File: config.mk
export PLATFORM = asap7
export DESIGN_NAME = read_stride_fifo_flat
export DESIGN_NICKNAME = d
export VERILOG_FILES = /design/src/rtl/read_stride_fifo_if.sv /design/src/rtl/read_stride_fifo.sv /design/src/flat_wrapper.sv
export SDC_FILE = /design/constraint.sdc
export NUM_CORES = 1
export LEC_CHECK = 0
export BUFFER_PORTS_ARGS = -buffer_cell BUFx4_ASAP7_75t_R
export CAP_MARGIN = 20
export CORE_MARGIN = 1.2
export CORE_UTILIZATION = 45
export CORNER = TC
export CTS_CLUSTER_SIZE = 14
export DETAILED_ROUTE_END_ITERATION = 16
export GPL_ROUTABILITY_DRIVEN = 0
export PLACE_DENSITY = 0.66
export SKIP_CTS_REPAIR_TIMING = 1
export SLEW_MARGIN = 20
export SYNTH_ARGS = -nofsm -noshare
export SYNTH_HDL_FRONTEND = slang
export SYNTH_SLANG_ARGS = --single-unit
File: constraint.sdc
# times in ps, capacitances in fF
create_clock -name clk -period 620 [get_ports clk]
set_input_delay 186 -clock clk [delete_from_list [all_inputs] [get_ports clk]]
set_output_delay 186 -clock clk [all_outputs]
set_load 2 [all_outputs]
File: src/rtl/read_stride_fifo_if.sv
// Configuration, BRAM-read and downstream-stream signals of read_stride_fifo.
interface read_stride_fifo_if #(
  parameter int DATA_WIDTH             = 8,
  parameter int LOG_MAX_ITERS          = 16,
  parameter int LOG_MAX_READS_PER_ITER = 16,
  parameter int LOG_MAX_ADDRESS        = 16
);
  logic                              configure;
  logic [LOG_MAX_ITERS-1:0]          num_iters;
  logic [LOG_MAX_READS_PER_ITER-1:0] num_reads_per_iter;
  logic [LOG_MAX_ADDRESS-1:0]        base_address;
  logic [LOG_MAX_ADDRESS-1:0]        read_stride;
  logic [LOG_MAX_ADDRESS-1:0]        iter_stride;
  logic                              valid_in;
  logic [DATA_WIDTH-1:0]             data_in;
  logic [LOG_MAX_ADDRESS-1:0]        address_out;
  logic                              request;
  logic                              avail_in;
  logic                              valid_out;
  logic [DATA_WIDTH-1:0]             data_out;
  logic                              busy;
  logic                              done;
  logic [31:0]                       stall_count;

  modport master (
    output configure, num_iters, num_reads_per_iter, base_address, read_stride, iter_stride,
    output valid_in, data_in, avail_in,
    input  address_out, request, valid_out, data_out, busy, done, stall_count
  );

  modport slave (
    input  configure, num_iters, num_reads_per_iter, base_address, read_stride, iter_stride,
    input  valid_in, data_in, avail_in,
    output address_out, request, valid_out, data_out, busy, done, stall_count
  );
endinterface

File: src/rtl/read_stride_fifo.sv
// 2-D strided BRAM reader with a credit-throttled return FIFO and busy/done reporting.
// Defining READ_STRIDE_STATS_EN adds the saturating downstream stall counter.
module read_stride_fifo #(
  parameter int    DATA_WIDTH             = 8,
  parameter int    LOG_MAX_ITERS          = 16,
  parameter int    LOG_MAX_READS_PER_ITER = 16,
  parameter int    LOG_MAX_ADDRESS        = 16,
  parameter int    FIFO_DEPTH             = 4,
  parameter int    LOG_FIFO_DEPTH         = 2,
  parameter string TYPE                   = "unspecified"
) (
  input logic               clk,
  input logic               rst,
  read_stride_fifo_if.slave io
);
  typedef enum logic [1:0] {IDLE, RUN, DRAIN, DONE} state_t;

  localparam logic [LOG_FIFO_DEPTH:0]         FULL_CREDITS = (LOG_FIFO_DEPTH+1)'(FIFO_DEPTH);
  localparam logic [LOG_FIFO_DEPTH:0]         PTR_ONE      = (LOG_FIFO_DEPTH+1)'(1);
  localparam logic [LOG_MAX_ITERS-1:0]        ITER_ONE     = LOG_MAX_ITERS'(1);
  localparam logic [LOG_MAX_READS_PER_ITER-1:0] READ_ONE   = LOG_MAX_READS_PER_ITER'(1);

  state_t                            state;
  logic [LOG_MAX_ITERS-1:0]          iters_left;
  logic [LOG_MAX_READS_PER_ITER-1:0] reads_left, reads_cfg;
  logic [LOG_MAX_ADDRESS-1:0]        read_stride_q, iter_stride_q, cur_addr, row_base, address_q;
  logic                              request_q, busy_q, done_q;
  logic [LOG_FIFO_DEPTH:0]           credits, outstanding, wr_ptr, rd_ptr;
  logic [DATA_WIDTH-1:0]             mem [FIFO_DEPTH];
  logic                              empty, full, issue, push, pop, accept;

  assign empty  = (wr_ptr == rd_ptr);
  assign full   = (wr_ptr[LOG_FIFO_DEPTH] != rd_ptr[LOG_FIFO_DEPTH]) &&
                  (wr_ptr[LOG_FIFO_DEPTH-1:0] == rd_ptr[LOG_FIFO_DEPTH-1:0]);
  assign issue  = (state == RUN) && (credits != '0);
  // Returns with nothing outstanding belong to a request issued before reset.
  assign push   = io.valid_in && (outstanding != '0);
  assign pop    = ~empty & io.avail_in;
  assign accept = (state == IDLE) && io.configure;

  assign io.valid_out   = pop;
  assign io.data_out    = mem[rd_ptr[LOG_FIFO_DEPTH-1:0]];
  assign io.request     = request_q;
  assign io.address_out = address_q;
  assign io.busy        = busy_q;
  assign io.done        = done_q;

  always_ff @(posedge clk) begin
    if (push) mem[wr_ptr[LOG_FIFO_DEPTH-1:0]] <= io.data_in;
  end

  always_ff @(posedge clk) begin
    if (rst) begin
      state         <= IDLE;
      request_q     <= 1'b0;
      address_q     <= '0;
      busy_q        <= 1'b0;
      done_q        <= 1'b0;
      credits       <= FULL_CREDITS;
      outstanding   <= '0;
      wr_ptr        <= '0;
      rd_ptr        <= '0;
      iters_left    <= '0;
      reads_left    <= '0;
      reads_cfg     <= '0;
      read_stride_q <= '0;
      iter_stride_q <= '0;
      cur_addr      <= '0;
      row_base      <= '0;
    end else begin
      request_q <= issue;
      done_q    <= 1'b0;
      if (issue) address_q <= cur_addr;
      if (push) wr_ptr <= wr_ptr + PTR_ONE;
      if (pop)  rd_ptr <= rd_ptr + PTR_ONE;
      if (issue && !pop)      credits <= credits - PTR_ONE;
      else if (!issue && pop) credits <= credits + PTR_ONE;
      if (issue && !push)      outstanding <= outstanding + PTR_ONE;
      else if (!issue && push) outstanding <= outstanding - PTR_ONE;

      case (state)
        IDLE: if (accept) begin
          iters_left    <= io.num_iters;
          reads_left    <= io.num_reads_per_iter;
          reads_cfg     <= io.num_reads_per_iter;
          read_stride_q <= io.read_stride;
          iter_stride_q <= io.iter_stride;
          cur_addr      <= io.base_address;
          row_base      <= io.base_address;
          busy_q        <= 1'b1;
          state <= (io.num_iters != '0 && io.num_reads_per_iter != '0) ? RUN : DONE;
        end
        RUN: if (issue) begin
          if (reads_left != READ_ONE) begin
            cur_addr   <= cur_addr + read_stride_q;
            reads_left <= reads_left - READ_ONE;
          end else if (iters_left != ITER_ONE) begin
            row_base   <= row_base + iter_stride_q;
            cur_addr   <= row_base + iter_stride_q;
            reads_left <= reads_cfg;
            iters_left <= iters_left - ITER_ONE;
          end else begin
            state <= DRAIN;
          end
        end
        DRAIN: if (credits == FULL_CREDITS) state <= DONE;
        DONE: begin
          done_q <= 1'b1;
          busy_q <= 1'b0;
          state  <= IDLE;
        end
        default: state <= IDLE;
      endcase
    end
  end

`ifdef READ_STRIDE_STATS_EN
  logic [31:0] stall_q;
  always_ff @(posedge clk) begin
    if (rst)                                                       stall_q <= '0;
    else if (accept)                                               stall_q <= '0;
    else if (busy_q && !empty && !io.avail_in && stall_q != '1)    stall_q <= stall_q + 32'd1;
  end
  assign io.stall_count = stall_q;
`else
  assign io.stall_count = 32'd0;
`endif

`ifndef SYNTHESIS
  always_ff @(posedge clk) begin
    if (!rst && io.configure && state != IDLE)
      $display("%s: configure ignored while busy", TYPE);
    if (!rst)
      assert (!(push && full && !pop)) else $error("%s: return data overflowed the FIFO", TYPE);
  end
`endif
endmodule

File: src/flat_wrapper.sv
// flat-port wrapper written by rule: the top's interface ports become plain ports
module read_stride_fifo_flat 
#(
  parameter int    DATA_WIDTH             = 8,
  parameter int    LOG_MAX_ITERS          = 16,
  parameter int    LOG_MAX_READS_PER_ITER = 16,
  parameter int    LOG_MAX_ADDRESS        = 16,
  parameter int    FIFO_DEPTH             = 4,
  parameter int    LOG_FIFO_DEPTH         = 2,
  parameter string TYPE                   = "           "
)
  (clk, rst, io_configure, io_num_iters, io_num_reads_per_iter, io_base_address, io_read_stride, io_iter_stride, io_valid_in, io_data_in, io_avail_in, io_address_out, io_request, io_valid_out, io_data_out, io_busy, io_done, io_stall_count);
  read_stride_fifo_if #(.DATA_WIDTH(DATA_WIDTH), .LOG_MAX_ITERS(LOG_MAX_ITERS), .LOG_MAX_READS_PER_ITER(LOG_MAX_READS_PER_ITER), .LOG_MAX_ADDRESS(LOG_MAX_ADDRESS)) io_i ();
  input logic clk;
  input logic rst;
  input wire logic [$bits(io_i.configure)-1:0] io_configure;
  input wire logic [$bits(io_i.num_iters)-1:0] io_num_iters;
  input wire logic [$bits(io_i.num_reads_per_iter)-1:0] io_num_reads_per_iter;
  input wire logic [$bits(io_i.base_address)-1:0] io_base_address;
  input wire logic [$bits(io_i.read_stride)-1:0] io_read_stride;
  input wire logic [$bits(io_i.iter_stride)-1:0] io_iter_stride;
  input wire logic [$bits(io_i.valid_in)-1:0] io_valid_in;
  input wire logic [$bits(io_i.data_in)-1:0] io_data_in;
  input wire logic [$bits(io_i.avail_in)-1:0] io_avail_in;
  output wire logic [$bits(io_i.address_out)-1:0] io_address_out;
  output wire logic [$bits(io_i.request)-1:0] io_request;
  output wire logic [$bits(io_i.valid_out)-1:0] io_valid_out;
  output wire logic [$bits(io_i.data_out)-1:0] io_data_out;
  output wire logic [$bits(io_i.busy)-1:0] io_busy;
  output wire logic [$bits(io_i.done)-1:0] io_done;
  output wire logic [$bits(io_i.stall_count)-1:0] io_stall_count;
  assign io_i.configure = io_configure;
  assign io_i.num_iters = io_num_iters;
  assign io_i.num_reads_per_iter = io_num_reads_per_iter;
  assign io_i.base_address = io_base_address;
  assign io_i.read_stride = io_read_stride;
  assign io_i.iter_stride = io_iter_stride;
  assign io_i.valid_in = io_valid_in;
  assign io_i.data_in = io_data_in;
  assign io_i.avail_in = io_avail_in;
  assign io_address_out = io_i.address_out;
  assign io_request = io_i.request;
  assign io_valid_out = io_i.valid_out;
  assign io_data_out = io_i.data_out;
  assign io_busy = io_i.busy;
  assign io_done = io_i.done;
  assign io_stall_count = io_i.stall_count;
  read_stride_fifo #(.DATA_WIDTH(DATA_WIDTH), .LOG_MAX_ITERS(LOG_MAX_ITERS), .LOG_MAX_READS_PER_ITER(LOG_MAX_READS_PER_ITER), .LOG_MAX_ADDRESS(LOG_MAX_ADDRESS), .FIFO_DEPTH(FIFO_DEPTH), .LOG_FIFO_DEPTH(LOG_FIFO_DEPTH), .TYPE(TYPE)) u_core (.clk(clk), .rst(rst), .io(io_i));
endmodule
Word-level counts from Yosys, hierarchy flattened:

Memory sizes are Yosys's and may differ from the RTL's. A register that Yosys moved wholly into a read port is not among the register bits.
Index checks and enable logic that the tools add are counted.

* flip-flop bits (word level): 145
* bits in writable memories: 32
* input port bits: 93
* output and inout bits: 60
* word-level logic and storage cells: 104
* memories kept: 1

Memory list
* u_core.mem: depth 4, width 8, read ports 1, clocked after Yosys merged registers in 1, write ports 1, RTL line read_stride_fifo.sv:29 `logic [DATA_WIDTH-1:0] mem [FIFO_DEPTH];`

* add/sub/neg operators: 10
* equal/unequal tests: 14
* muxes and demuxes: 36
* bitwise operators: 2
* reductions and logical operators: 25

Operators by type and width (number)
* 16-bit 2-to-1 mux: 14
* 16-bit one-hot mux with 2 select lines: 4
* 16-bit adder: 2
* 16-bit by 1-bit != test with 1-bit output, second input constant: 2
* 16-bit nonzero test: 2
* 16-bit by 1-bit subtractor with 16-bit output, second input constant: 2
* 2-bit 2-to-1 mux: 8
* 3-bit by 1-bit adder with 3-bit output, second input constant: 4
* 3-bit 2-to-1 mux: 4
* 5-bit AND reduction: 2
* 1-bit logical AND: 8
* 2-bit one-hot mux with 4 select lines: 1
* 2-bit nonzero test: 4
* 2-bit by 1-bit != test with 1-bit output, second input constant: 3
* 2-bit != test, second input constant: 3
* 3-bit nonzero test: 2
* 3-bit by 1-bit subtractor with 3-bit output, second input constant: 2
* 2-bit equality test, second input constant: 2
* 1-bit 2-to-1 mux: 4
* 2-bit AND reduction: 2
* 4-bit AND reduction: 1
* 3-bit equality test: 1
* 3-bit equality test, second input constant: 1
* 1-bit logical NOT: 3
* other kinds (6): 6

Logic depth before layout (Yosys ltp):

Gate-level depths: netlist of run 1.

* word-level depth: 6
* mapped depth: 11
* gate-level depth less buffers: 10

Worst setup path after synthesis of run 1:

OpenSTA, ideal clock, no wires.

* path type: input port to flip-flop
* start: input port io_configure
* end: register u_core.cur_addr[3]
* library setup time: 20.2 ps
* arrival time: 395.7 ps
* required time: 599.8 ps
* setup slack: 204.1 ps
* stages on the path: 8
* buffers on the path: 4
* path through: NAND2x1 -> OR2x2 -> BUFx2 -> AO32x1 -> BUFx2 -> BUFx2 -> BUFx2 -> OA211x2

* longest elaborated chain between the ends: 3

Ends and longest elaborated chain
* start: declaration: RTL line flat_wrapper.sv:16 `input wire logic [$bits(io_i.configure)-1:0] io_configure;`
* 1-bit logical AND: RTL line read_stride_fifo.sv:39 `assign accept = (state == IDLE) && io.configure;`
* 2-bit by 1-bit != test with 1-bit output (no source line)
* 4-bit AND reduction (no source line)
* end signal: assignment: RTL line read_stride_fifo.sv:88 `cur_addr <= io.base_address;`
* end signal: assignment: RTL line read_stride_fifo.sv:95 `cur_addr <= cur_addr + read_stride_q;`
* end signal: assignment: RTL line read_stride_fifo.sv:99 `cur_addr <= row_base + iter_stride_q;`
* end: declaration: RTL line read_stride_fifo.sv:26 `logic [LOG_MAX_ADDRESS-1:0] read_stride_q, iter_stride_q, cur_addr, row_base, address_q;`

No other way between the ends.
A chain may end at the register's enable or synchronous reset.

Worst setup path after layout of run 1:

* start: register u_core.wr_ptr[0]
* end: output port io_valid_out

* longest elaborated chain between the ends: 3

Ends and longest elaborated chain
* start: declaration: RTL line read_stride_fifo.sv:28 `logic [LOG_FIFO_DEPTH:0] credits, outstanding, wr_ptr, rd_ptr;`
* start signal: assignment: RTL line read_stride_fifo.sv:74 `if (push) wr_ptr <= wr_ptr + PTR_ONE;`
* 3-bit equality test: RTL line read_stride_fifo.sv:32 `assign empty = (wr_ptr == rd_ptr);`
* 1-bit inverter: RTL line read_stride_fifo.sv:38 `assign pop = ~empty & io.avail_in;`
* 1-bit AND: RTL line read_stride_fifo.sv:38
* end: declaration: RTL line flat_wrapper.sv:27 `output wire logic [$bits(io_i.valid_out)-1:0] io_valid_out;`

No other way between the ends.

==> run_results.csv, run 1 <==
group,metric,value,unit
sta,fin_crit_sh,0.817,
die,ioPinCount,153,
finish,multiInputGateArea,89.9,sq um
placed_design,detailedPlace.worstSlack,140,ps
die,start_util,0.456,
clock_tree,clockBufferDepth,2,
sta,worst_pin_slew,187,ps
routing,avgViaCountPerCell,7.68,
setup_path,worstPathArrival,320,ps
logic_synthesis,synthCells,1220,
grt,grt_pass1_wl,5.20,mm
sta,fmax,1.98,GHz
sta,finalHoldViolations,0,
setup_path,cp_slowest_cell,"DFFHQNx1",
sta,fin_setup_tns,0,ps
logic_synthesis,synth_ff_type,"DFFHQNx1",
grt,grt_overflow,0,
die,die_y,20.9,um
setup_path,max_stage_delay,91,ps
routing,post_drt_wl_per_cell,2.32,um
logic_synthesis,synth.distinct_cells,40,
grt,track_usage,0.0919,
finish,fillers,1753,
sta,rsz0062_at_grt,"false",
logic_synthesis,synth_seq_area_share,0.338,
job,drv_cap,0,
placed_design,port_buffers,120,
logic_synthesis,postSynthAreaPerCell,0.127,sq um
logic_synthesis,synth-warning-count,1,
setup_path,crit_type,"flop to primary output",
clock_tree,root_buffer,"BUFx4",
finish,mostFrequentLayoutCells,"DFFHQNx1, NAND2x1, BUFx4, OA211x2, INVx1",
die,fp.coreArea,339,sq um
finish,final_common_cell,"DFFHQNx1",
sta,fin_crit,506,ps
die,die-area,438,sq um
routing,drtPass1Iterations,4,
routing,route.vias.total,11000,
die,die_x,20.9,um
placed_design,dp_hpwl,2.38,mm
logic_synthesis,syn-cell-area,155,sq um
status,outcome,"complete, no violations",
routing,drc_errors,0,
setup_path,path_max_fanout,13,
power,powerDensity,9730,mW/mm^2
setup_path,path_cells,"XOR2x2 > OR3x1 > AND2x2 > BUFx4",
finish,nNetsFinal,1382,
routing,drt_iter0_drc,328,
power,ir_drop,2.79,mV
sta,finalSetupViolCount,0,
finish,drive_gt1_frac,0.405,
finish,diodes,0,
setup_path,required,434,ps
die,rows,68,
sta,finalMaxSlewViolations,0,
setup_path,worstSetupStartpointType,"flop",
clock_tree,h-tree-depth,4,
finish,regArea,52.2,sq um
grt,grt_max_degree,98,
sta,slew_headroom,0.416,
clock_tree,cts_buffers,17,
clock_tree,cts_tree,"built",
logic_synthesis,ys_ff_latch,179,
clock_tree,clk_latency,91,ps
finish,area_growth,12.2,%
grt,grt_pass1_vias,10200,
logic_synthesis,synth_async_sr_flop_share,0,
clock_tree,clock-sinks,179,
min_path,hp-class,"flop to flop",
power,total_power,1690,uW
setup_path,end_kind,"primary output",
clock_tree,path_clk_slew,20,ps
routing,postRouteAntennaNets,0,
power,leakagePower,0.149,uW
routing,wl,3.33,mm
sta,fin_skew,7.16,ps
sta,postLayoutSetupSlackWorst,114,ps
## synthesized netlist by cell type, types with 2 or more instances
cell type  number  area share
INVx1          90       0.025
OR5x1           4      0.0030
AND3x1         30       0.017
NAND3x1         2      0.0021
XNOR2x2        37       0.038
MAJx2          21       0.018
DFFHQNx1      179        0.34
BUFx2         108       0.051
AOI21x1        22       0.017
BUFx3           5      0.0028
AND5x1          5      0.0038
AO21x1         86       0.049
OR3x1          41       0.023
XOR2x2         31       0.032
OR2x2          35       0.020
AO32x1         10      0.0075
OAI21x1        17       0.013
AOI221x1        2      0.0026
AO221x1        14       0.013
NOR2x1         35       0.020
NAND2x1       148       0.084
AOI22x1         3      0.0028
OR4x1          11      0.0073
AND4x1         21       0.014
OA21x2         63       0.042
OA22x2          6      0.0057
FAx1            2      0.0026
AOI211x1       12       0.014
AND2x2         45       0.025
OA221x2         4      0.0060
OA31x2          3      0.0042
OA211x2       113       0.085
OAI22x1         4      0.0038
AO22x1          5      0.0042
## sequential cells by signal (all words and copies together), names as in the netlist, 2 cells and up, named ones only
register and cells:
u_core.cur_addr 16, u_core.state 2, u_core.reads_left 16, u_core.read_stride_q 16
u_core.wr_ptr 3, u_core.iter_stride_q 16, u_core.credits 3, u_core.outstanding 3
u_core.iters_left 16, u_core.row_base 16, u_core.reads_cfg 16, u_core.rd_ptr 3
u_core.io.address_out 16, u_core.mem 32
## area by class of cell
cell class,count,area share
tie,32,0.00807
clock buffer,21,0.0295
inverter,91,0.0231
timing repair buffer,131,0.0799
multi-input combinational,835,0.518
clock inverter,11,0.0172
tap,136,0.0229
sequential,179,0.301
## per-layer routing
metal | wire length (um) | track usage | vias up
M2 | 1330 | 0.218 | 6021
M7 | 0 | 0 | -
M5 | 105 | 0.0225 | 0
M4 | 321 | 0.0285 | 112
M3 | 1570 | 0.179 | 563
M1 | - | - | 4326
M6 | 0 | 0 | 0
## final timing paths
path                    startpoint                   end  slack (ps)  cells past startpoint
max               u_core.wr_ptr[0]          io_valid_out         114                      4
min               u_core.mem[0][0]      u_core.mem[0][0]          65                      2
max reg2reg  u_core.reads_left[11]  u_core.iters_left[5]         143                      7
min reg2reg       u_core.mem[0][0]      u_core.mem[0][0]          65                      2
## critical path: cells and delay by family, from the launching register on
kind          cells  cell delay [ps]
flops             1               91
simple gates      2               60
xor+xnor          1               46
buf+inv           1               34
## power by group
group	switching [uW]	internal (uW)
combinational	338	399
clock	155	191
sequential	105	500
## metrics by stage
step / instances / instance area (sq um) / util / hold WS [ps]
after detailed placement: 1403 / 165 / 0.486 / 65.3
after CTS: 1435 / 173 / 0.510 / 65.6
final: 1436 / 173 / 0.512 / 65.2
after global routing: 1436 / 173 / 0.512 / 67.1
after global placement: 1403 / 165 / 0.486 / 65.4
after floorplan: 1251 / 156 / - / 62.1
## cells by family (layout without fill, tap and decap cells)
family	Yosys count	after routing	synth area share
compound gates	366	366	0.271
other cells	1	32	0.000283
simple gates	378	378	0.220
buf+inv	205	254	0.0805
fa+ha+maj	23	23	0.0205
xor+xnor	68	68	0.0705
flops	179	179	0.338
Note: power is estimated with default switching activity, not from simulation.
==> run 2, diff against run 1 <==
- clock period: 620 -> 475 ps (I/O delays scaled with it)
==> run 2 against run 1 <==
Net effect:
- via count up 0.73%
- sequential power up 30%
- die area unchanged
- worst setup slack worse by 92 ps
- cell count up 0.56%
- design area down 0.45%
- clock power up 23%
- clock skew down 1.4 ps
- critical path type unchanged
- largest power group unchanged
- highest routed layer unchanged
==> run_results.csv, run 2 (synthesis results as in run 1) <==
group,metric,value,unit
setup_path,end_kind,"primary output",
placed_design,dp_hpwl,2.39,mm
sta,fin_crit,453,ps
routing,drc_errors,0,
die,rows,68,
die,die_x,20.9,um
routing,post_drt_wl_per_cell,2.30,um
setup_path,endpoint,"io_data_out[0]",
setup_path,path_max_fanout,9,
die,die_y,20.9,um
routing,postRouteAntennaNets,0,
power,ir_drop,3.56,mV
die,ioPinCount,153,
setup_path,path_cells,"INVx1 > OA211x2 > AO21x1 > BUFx4",
routing,route.vias.total,11100,
power,powerDensity,12600,mW/mm^2
grt,grt_overflow,0,
clock_tree,h-tree-depth,4,
setup_path,reg2reg_from,"u_core.cur_addr[0]",
grt,grt_pass1_wl,5.13,mm
placed_design,port_buffers,120,
sta,worst_pin_slew,188,ps
setup_path,ff2ff_path_depth,10,
die,start_util,0.456,
die,die-area,438,sq um
sta,fin_setup_tns,0,ps
grt,grt_pass1_vias,10100,
die,fp.coreArea,339,sq um
finish,diodes,0,
setup_path,r2r_slack,65,ps
setup_path,required,333,ps
routing,drtPass1Iterations,5,
sta,rsz0062_at_grt,"false",
finish,drive_gt1_frac,0.408,
sta,fin_skew,5.76,ps
clock_tree,clk_latency,88,ps
grt,track_usage,0.0904,
setup_path,worstPathArrival,311,ps
min_path,hold_path_depth,2,
sta,fmax,2.21,GHz
finish,nNetsFinal,1390,
clock_tree,clock-sinks,179,
clock_tree,root_buffer,"BUFx4",
power,leakagePower,0.150,uW
clock_tree,path_clk_slew,19,ps
sta,finalMaxSlewViolations,0,
finish,mostFrequentLayoutCells,"DFFHQNx1, NAND2x1, BUFx4, OA211x2, INVx1",
finish,area_growth,11.7,%
setup_path,cp_slowest_cell,"DFFHQNx1",
sta,finalHoldViolations,0,
finish,largest_register_ffs,32,
job,drv_cap,0,
routing,avgViaCountPerCell,7.69,
clock_tree,clockBufferDepth,2,
setup_path,max_stage_delay,80,ps
placed_design,place_area,166,sq um
setup_path,crit_type,"flop to primary output",
min_path,hp-class,"flop to flop",
sta,slew_headroom,0.414,
routing,drt_iter0_drc,221,
status,outcome,"complete, no violations",
sta,fin_crit_sh,0.954,
setup_path,worstSetupStartpointType,"flop",
routing,wl,3.33,mm
grt,grt_max_degree,97,
finish,design_area,173,sq um
setup_path,rr_endpoint,"u_core.cur_addr[14]",
sta,finalSetupViolCount,0,
power,total_power,2180,uW
clock_tree,cts_buffers,17,
finish,final_common_cell,"DFFHQNx1",
clock_tree,cts_tree,"built",
-- run 2: final cells by class --
| cell class | instances | area (sq um) |
|---|---|---|
| fill | 1696 | 166 |
| multi-input combinational | 835 | 89.9 |
| sequential | 179 | 52.2 |
| timing repair buffer | 139 | 14.5 |
| clock buffer | 21 | 4.88 |
| inverter | 91 | 4.01 |
| tap | 136 | 3.97 |
| clock inverter | 11 | 1.79 |
| tie | 32 | 1.40 |
-- run 2: power by group --
| part | internal [uW] | switching (uW) |
|---|---|---|
| logic | 524 | 448 |
| clock network | 234 | 191 |
| registers | 653 | 132 |
-- run 2: worst max-delay path, delay by kind of cell, from the launching register on --
family / cells / cell delay, ps
flops: 1 / 80
compound gates: 2 / 75
buf+inv: 2 / 67
-- run 2: how the worst min path moves through the flow --
stage                                   from                  to
final                       u_core.mem[0][7]    u_core.mem[0][7]
after global routing        u_core.mem[3][1]    u_core.mem[3][1]
after CTS                   u_core.mem[0][7]    u_core.mem[0][7]
after detailed placement    u_core.mem[0][6]    u_core.mem[0][6]
after global placement    u_core.row_base[1]  u_core.row_base[1]
after floorplan           u_core.cur_addr[1]  u_core.cur_addr[1]
-- run 2: through the flow --
stage | hold slack [ps] | worst slack (ps) | utilization | instances
after detailed placement | 65.3 | 64.8 | 0.488 | 1411
after CTS | 65.4 | 18.5 | 0.508 | 1443
after floorplan | 62.1 | 78.9 | - | 1251
final | 65.1 | 21.6 | 0.509 | 1444
after global routing | 66.7 | 5.91 | 0.509 | 1444
after global placement | 65.0 | 68.7 | 0.488 | 1411
-- run 2: per-layer routing --
layer,wire (um),GRT usage,share of wire
M6,0,0,0
M5,104,0.0237,0.031
M7,0,0,0
M4,277,0.0241,0.083
M3,1600,0.178,0.48
M2,1340,0.214,0.40
